<file path="src/rtl/mul_div_unit.sv">
// mul_div_unit
//   Multi-cycle multiply/divide unit holding the architectural HI/LO pair.
//   mult/multu finish after MUL_LAT busy cycles, div/divu after 32 busy
//   cycles (radix-2 restoring, one quotient bit per cycle). mthi/mtlo write
//   HI/LO in one edge; mfhi/mflo are combinational reads.
//
// Handshake: an operation is accepted on a rising edge where start=1, the
//   unit is idle (busy=0) and mdu_op is a mult/div/mthi/mtlo code. Any start
//   seen while busy=1 is dropped. No back-pressure beyond busy.
//
// Ports
//   clk      in   system clock, rising edge
//   rst_n    in   synchronous active-low reset
//   start    in   qualifies mdu_op
//   mdu_op   in   [3:0] 1 mult, 2 multu, 3 div, 4 divu, 5 mthi, 6 mtlo,
//                 7 mfhi, 8 mflo, others none
//   A, B     in   [31:0] rs / rt operands
//   busy     out  operation in progress
//   mdu_out  out  [31:0] HI for mfhi, LO for mflo, else 0
//   hi, lo   out  [31:0] current HI / LO registers
module mul_div_unit #(
    parameter int MUL_LAT = 5,
    parameter int DIV_LAT = 32
) (
    input  logic        clk,
    input  logic        rst_n,
    input  logic        start,
    input  logic [3:0]  mdu_op,
    input  logic [31:0] A,
    input  logic [31:0] B,
    output logic        busy,
    output logic [31:0] mdu_out,
    output logic [31:0] hi,
    output logic [31:0] lo
);

    localparam logic [3:0] OP_MULT  = 4'd1;
    localparam logic [3:0] OP_MULTU = 4'd2;
    localparam logic [3:0] OP_DIV   = 4'd3;
    localparam logic [3:0] OP_DIVU  = 4'd4;
    localparam logic [3:0] OP_MTHI  = 4'd5;
    localparam logic [3:0] OP_MTLO  = 4'd6;
    localparam logic [3:0] OP_MFHI  = 4'd7;
    localparam logic [3:0] OP_MFLO  = 4'd8;

    // Counter loads "cycles remaining - 1"; the commit happens when it is 0.
    localparam logic [4:0] MUL_LAST = 5'(MUL_LAT - 1);
    localparam logic [4:0] DIV_LAST = 5'(DIV_LAT - 1);

    typedef enum logic [1:0] {
        ST_IDLE = 2'd0,
        ST_MUL  = 2'd1,
        ST_DIV  = 2'd2
    } state_t;

    state_t      state, state_next;
    logic [4:0]  cnt;
    logic [63:0] prod;

    // Divider working registers: rem is the partial remainder, quo starts as
    // the dividend magnitude and shifts quotient bits in from the right.
    logic [31:0] dvsr;
    logic [31:0] rem;
    logic [31:0] quo;
    logic        neg_q;
    logic        neg_r;
    logic        div_zero;

    logic        is_signed;
    logic [63:0] mul_a, mul_b;
    logic [31:0] abs_a, abs_b;
    logic [32:0] shifted;
    logic [32:0] trial;
    logic [31:0] step_rem, step_quo;
    logic [31:0] rem_fix, quo_fix;

    // ---------------- FSM: state register ----------------
    always_ff @(posedge clk) begin
        if (!rst_n) state <= ST_IDLE;
        else        state <= state_next;
    end

    // ---------------- FSM: next state ----------------
    always_comb begin
        state_next = state;
        case (state)
            ST_IDLE: begin
                if (start && (mdu_op == OP_MULT || mdu_op == OP_MULTU))
                    state_next = ST_MUL;
                else if (start && (mdu_op == OP_DIV || mdu_op == OP_DIVU))
                    state_next = ST_DIV;
            end
            ST_MUL:  if (cnt == 5'd0) state_next = ST_IDLE;
            ST_DIV:  if (cnt == 5'd0) state_next = ST_IDLE;
            default: state_next = ST_IDLE;
        endcase
    end

    // ---------------- FSM: outputs ----------------
    always_comb begin
        busy = (state != ST_IDLE);
    end

    // ---------------- operand preparation ----------------
    always_comb begin
        is_signed = (mdu_op == OP_MULT) || (mdu_op == OP_DIV);
        // Sign- or zero-extend to 64 bits; the low 64 bits of a 64x64
        // product are then correct for both signed and unsigned operands.
        mul_a = {{32{is_signed & A[31]}}, A};
        mul_b = {{32{is_signed & B[31]}}, B};
        abs_a = (is_signed && A[31]) ? (~A + 32'd1) : A;
        abs_b = (is_signed && B[31]) ? (~B + 32'd1) : B;
    end

    // ---------------- one restoring-division step ----------------
    always_comb begin
        shifted = {rem, quo[31]};
        trial   = shifted - {1'b0, dvsr};
        if (shifted >= {1'b0, dvsr}) begin
            step_rem = trial[31:0];
            step_quo = {quo[30:0], 1'b1};
        end else begin
            step_rem = shifted[31:0];
            step_quo = {quo[30:0], 1'b0};
        end
        // Truncating division: quotient sign is the XOR of operand signs,
        // remainder follows the dividend.
        quo_fix = neg_q ? (~step_quo + 32'd1) : step_quo;
        rem_fix = neg_r ? (~step_rem + 32'd1) : step_rem;
    end

    // ---------------- datapath and HI/LO ----------------
    always_ff @(posedge clk) begin
        if (!rst_n) begin
            hi       <= 32'd0;
            lo       <= 32'd0;
            cnt      <= 5'd0;
            prod     <= 64'd0;
            dvsr     <= 32'd0;
            rem      <= 32'd0;
            quo      <= 32'd0;
            neg_q    <= 1'b0;
            neg_r    <= 1'b0;
            div_zero <= 1'b0;
        end else begin
            case (state)
                ST_IDLE: begin
                    if (start) begin
                        case (mdu_op)
                            OP_MULT, OP_MULTU: begin
                                prod <= mul_a * mul_b;
                                cnt  <= MUL_LAST;
                            end
                            OP_DIV, OP_DIVU: begin
                                dvsr     <= abs_b;
                                rem      <= 32'd0;
                                quo      <= abs_a;
                                neg_q    <= is_signed & (A[31] ^ B[31]);
                                neg_r    <= is_signed & A[31];
                                div_zero <= (B == 32'd0);
                                cnt      <= DIV_LAST;
                            end
                            OP_MTHI: hi <= A;
                            OP_MTLO: lo <= A;
                            default: ;
                        endcase
                    end
                end
                ST_MUL: begin
                    if (cnt == 5'd0) begin
                        hi <= prod[63:32];
                        lo <= prod[31:0];
                    end else begin
                        cnt <= cnt - 5'd1;
                    end
                end
                ST_DIV: begin
                    rem <= step_rem;
                    quo <= step_quo;
                    if (cnt == 5'd0) begin
                        if (!div_zero) begin
                            hi <= rem_fix;
                            lo <= quo_fix;
                        end
                    end else begin
                        cnt <= cnt - 5'd1;
                    end
                end
                default: ;
            endcase
        end
    end

    // ---------------- combinational read port ----------------
    always_comb begin
        case (mdu_op)
            OP_MFHI: mdu_out = hi;
            OP_MFLO: mdu_out = lo;
            default: mdu_out = 32'd0;
        endcase
    end

endmodule
</file>
<file path="config.mk">
export PLATFORM = ihp-sg13g2
export DESIGN_NAME = mul_div_unit
export DESIGN_NICKNAME = d
export VERILOG_FILES = /design/src/rtl/mul_div_unit.sv
export SDC_FILE = /design/constraint.sdc
export NUM_CORES = 2
export LEC_CHECK = 0
export BUFFER_PORTS_ARGS = -buffer_cell sg13g2_buf_2
export CORE_MARGIN = 20
export CORE_UTILIZATION = 45
export CTS_BUF_LIST = sg13g2_buf_4
export CTS_CLUSTER_SIZE = 4
export DETAILED_ROUTE_END_ITERATION = 8
export HOLD_SLACK_MARGIN = 0.02
export SETUP_SLACK_MARGIN = 0.3
export SLEW_MARGIN = 20
export SYNTH_ARGS = -nofsm -noshare
export SYNTH_HDL_FRONTEND = slang
export SYNTH_SLANG_ARGS = --single-unit
</file>
<file path="constraint.sdc">
create_clock -name clk -period 5.29 [get_ports clk]
set_input_delay 0.529 -clock clk [delete_from_list [all_inputs] [get_ports clk]]
set_output_delay 0.529 -clock clk [all_outputs]
set_load 0.05 [all_outputs]
</file>
# After elaboration in Yosys (flattened, before gate mapping)
# Cells that the tools add are included.
# word_totals
in_bits	71
word_cells	105
register_bits	234
# op_classes
reduce_logical	24
magnitude_cmp	1
n_eq_ne	21
n_mux	33
add_sub_neg	6
multipliers	1
bitwise	8
# op_table
cell	count
$mux W32	19
$pmux W32 S2	3
$pmux W32 S3	2
$add A32 B1 Y32 const B	4
$not A32 Y32	4
$mul A33 B33 Y64	1
$ge A33 B32 Y1	1
$logic_not A32 Y1	1
$sub A32 B32 Y32	1
$pmux W5 S2	2
$eq A4 B3 Y1 const B	4
$ne A2 B2 Y1 const B	8
$reduce_and A6 Y1	2
$mux W5	2
$reduce_and A3 Y1	3
$eq A4 B2 Y1 const B	2
$mux W2	3
$ne A3 B3 Y1 const B	2
$reduce_bool A2 Y1	3
$reduce_or A2 Y1	3
$logic_not A5 Y1	1
$sub A5 B1 Y5 const B	1
$eq A4 B1 Y1 const B	1
$eq A4 B4 Y1 const B	1
13 further kinds	20

# Logic depth before layout (Yosys ltp)
# logic_depth
ltp_word	8
depth_mapped	49
ltp_nobuf	34

# Least setup slack after synthesis
# Ideal clock, no wire load.
# synth_path
kind	input-to-reg
start	in A[0]
end	reg prod[62]
setup_time_ns	0.119
path_slack_ns	-0.205
path_buffers	13
stages	47
t_arrival_ns	5.376
t_required_ns	5.171
path_cell_list	buf_2 and2_1 buf_1 nand3_1 buf_1 xor2_1 mux2_1 o21ai_1 buf_1 and4_1 buf_1 nor2_1 xnor2_1 mux2_1 or3_1 buf_1 and4_1 buf_1 (+11 left out) buf_2 a22oi_1 o21ai_1 buf_2 a22oi_1 buf_2 o21ai_1 a21oi_1 a21o_1 buf_1 nand3_1 nand3b_1 a221oi_1 or4_1 a21o_1 a21o_1 mux2_1 or2_1
# synth_via
elab_chain_len	1
# synth_rtl
item	line	source
from (decl)	29	input logic [31:0] A,
$mul A33 B33 Y64	151	prod <= mul_a * mul_b;
to (signal assigned)	151	
to (decl)	58	logic [63:0] prod;
# Every way passes these cells.
# A chain may end at the register's enable or synchronous reset.

# Worst setup path in the final report
# layout_path
start	in B[3]
end	reg prod[22]
# layout_via
elab_chain_len	1
# layout_rtl
item	line	source
from (decl)	30	input logic [31:0] B,
$mul A33 B33 Y64	151	
# Every way passes these cells.

==> metrics.md <==
| Metric | Value |
|---|---|
| Synth Area per Inst | `10.9 um2` |
| Min Tclk post-route | `6.12 ns` |
| Endpoints failing setup | `27` |
| Inst Count DP | `about 16,000` |
| Gate Count Post-Synth | `12,400` |
| R2R Setup Slk | `-0.06 ns` |
| Slew Limit Fails | `0` |
| Die Span X | `587 um` |
| Area growth, synth to finish | `25.0%` |
| Via density | `5.97` |
| Largest net degree at the start of global routing | `17` |
| Vias in the first global route | `87,800` |
| Core ar. | `0.295 mm2` |
| Critical Path Most Common Cell | `buf_1` |
| Top cell type's share of synthesized area | `0.191` |
| Failing checks | `max-fanout violations, negative setup slack` |
| #FFs+latches synth | `roughly 230` |
| Sink Count | `234` |
| Final ANT Viol Nets | `0` |
| Critical Path Fanout Max | `7` |
| Hold Crit Class | `reg2reg` |
| Nets | `16,400` |
| Primary FF master, synth | `dfrbpq_1` |
| Vert. Die Dim | `587 um` |
| Final Cycle Share | `1.16` |
| Rows | `143` |
| Post-Syn Area | `0.135 mm2` |
| Critical path class | `in2reg` |
| TritonRoute pass-1 iters | `5` |
| WL final | `397 mm` |
| CTS tree | `done` |
| Skew-Pair Late Insertion Delay | `about 0.45 ns` |
| Worst Path Arrival | `6.44 ns` |
| Slowest-stage cell, CP | `xnor2_1` |
| Status | `finished with violations` |
| Max incr delay on CP | `between 0.2 and 0.3 ns` |
| Initial Util | `0.456` |
| Worst slew pin tran | `0.741 ns` |
| Register area share after synthesis | `0.0852` |
| Routability cong. | `0.559` |
| RSZ-0062 raised after global routing | `yes` |
| Post-detailed-route DRC marker count | `0` |
| H-tree Lvls | `4` |
| GRT overflow | `0` |
| Worst setup slack after placement | `-1.27 ns` |
| Post-synth cell types | `38` |
| Area taken by multi-input logic gates | `0.106 mm2` |
| Port Buf Inserts | `approximately 170` |
| Initial antenna violation count | `1` |
| Final hold vios | `0` |
| Peak Freq | `163 MHz` |
| WL/cell | `~24 um` |
| Post-route insts no fill | `16,300` |
| Fraction of layout cells with a size suffix above 1 | `0.0862` |
| Final worst slack | `-0.835 ns` |
| Clk pin slew, worst setup/hold paths | `around 0.04 ns` |
| Max cap viols | `0` |
| I/O Pins | `~170` |
| HPWL after DPL | `338 mm` |
| Die ar. | `0.344 mm2` |
| Clock skew | `0.0286 ns` |
| Setup crit end kind | `flip-flop` |
| N_diodes | `0` |
| Synthesis Warnings | `1` |
| Fillers | `17,500` |
| Max_slew headroom | `0.704` |
| Tap cell count | `0` |
| Clock Tree Root | `buf_4` |
| CTS Hold Bufs | `0` |
| DRT iter0 DRCs | `7,445` |
| Bufs on Longest Clock Path | `3` |
| FF/Latch Area | `around 0.011 mm2` |
| Detailed-route via count | `97,600` |
| CTS Buf Count | `76` |
| WP data required | `5.61 ns` |
| Post-synth top area cell | `xnor2_1` |
| Max-fanout violation count | `1` |
| GRT Total Usage | `0.140` |
| Worst Setup Start Kind | `input pin` |
| Largest cells by area after synthesis | `xnor2_1 (19%), nand2_1 (9.9%), dfrbpq_1 (8.5%)` |
| First-pass GRT wire length | `just under 600 mm` |
per-stage QoR:
stage | hold slack [ns] | TNS (ns) | util | area, um2
floorplan | 0.273 | -0.0413 | - | 137000
global placement | 0.288 | -11.59 | 0.542 | 160000
detailed placement | 0.295 | -15.23 | 0.543 | 160000
CTS | 0.305 | -2.09 | 0.559 | 165000
global route | 0.291 | -20.63 | 0.570 | 168000
finish | 0.304 | -8.45 | 0.570 | 168000
metal layers:
| layer | GRT usage | routed length [um] |
|---|---|---|
| Metal5 | 0.0000390 | 639 |
| Metal3 | 0.216 | 166000 |
| Metal2 | 0.339 | 186000 |
| Metal4 | 0.0199 | 44300 |
repair_timing:
| item | 4_1_cts | 5_1_grt |
|---|---|---|
| setup buffers | 333 | 196 |
| pin swaps | 290 | 323 |
| hold endpoints to repair | 0 | 0 |
| setup endpoints to repair | 45 | 74 |
| resized for setup | 227 | 256 |
critical path, delay by kind of cell:
kind	cells	cell delay [ns]
muxes	1	0.16
AOI/OAI and AO/OA	7	1.13
and+or+nand+nor	8	0.68
xor gates and xnor gates	6	1.15
buffers and inverters	39	2.78
cell usage in the layout, fill, tap and decap left out, types with 36 or more instances in the layout:
cell type / count
and3_1: 81
nand2_1: 1787
or3_1: 79
a21oi_1: 868
buf_4: 216
nand3_1: 211
nand4_1: 285
tiehi: 234
dfrbpq_1: 231
xnor2_1: 1766
buf_2: 690
and2_1: 300
nor3_1: 223
buf_16: 46
and4_1: 39
a221oi_1: 162
a21o_1: 275
a21oi_2: 65
nor2b_1: 140
nand2_2: 57
or2_1: 228
mux2_1: 71
buf_8: 235
nand3b_1: 40
nand2b_1: 210
xor2_1: 591
o21ai_1: 1085
nor4_1: 36
inv_1: 312
a22oi_1: 396
buf_1: 4164
nor2_1: 1095
final timing paths:
| kind | startpoint | to | cells after the start |
|---|---|---|---|
| worst min register to register | prod[2]$_SDFFE_PN0P_ | prod[2]$_SDFFE_PN0P_ | 2 |
| worst min-delay path | prod[2]$_SDFFE_PN0P_ | prod[2]$_SDFFE_PN0P_ | 2 |
| worst max-delay path | B[3] | prod[22]$_SDFFE_PN0P_ | 61 |
| worst max register to register | quo[31]$_SDFFE_PN0P_ | hi[16]$_SDFFE_PN0P_ | 51 |
kinds of logic (layout without fill, tap and decap cells):
logic type	Yosys count	count (layout)	share of synthesized area
flops	234	234	0.0852
other cells	1	234	0.0000539
simple gates	4919	4919	0.305
xor+xnor	2357	2357	0.254
mux	71	71	0.00957
buf+inv	1933	5669	0.134
compound gates	2858	2858	0.212
synthesized netlist by cell type, types with 262 or more instances:
cell and count:
a21o_1 282, a21oi_1 927, a22oi_1 396, and2_1 304
buf_1 1007, buf_2 262, inv_1 315, nand2_1 1840
nand4_1 285, nor2_1 1117, o21ai_1 1085, xnor2_1 1766
xor2_1 591
registers in the layout, summed over array words and instances (netlist names), 2 cells and up:
signal,count
cnt,5
dvsr,32
hi,32
lo,32
prod,64
quo,32
rem,32
state,2
final cells by class:
cell class | instances | area share
Sequential cell | 234 | 0.0682
Clock inverter | 2 | 0.0000647
Tie cell | 234 | 0.0101
Multi-Input combinational cell | 10200 | 0.630
Inverter | 316 | 0.0103
Clock buffer | 81 | 0.00699
Timing Repair Buffer | 5270 | 0.274
Power is not shown: default switching activity piles up to over one toggle a cycle in this logic, so the estimate is an artifact.
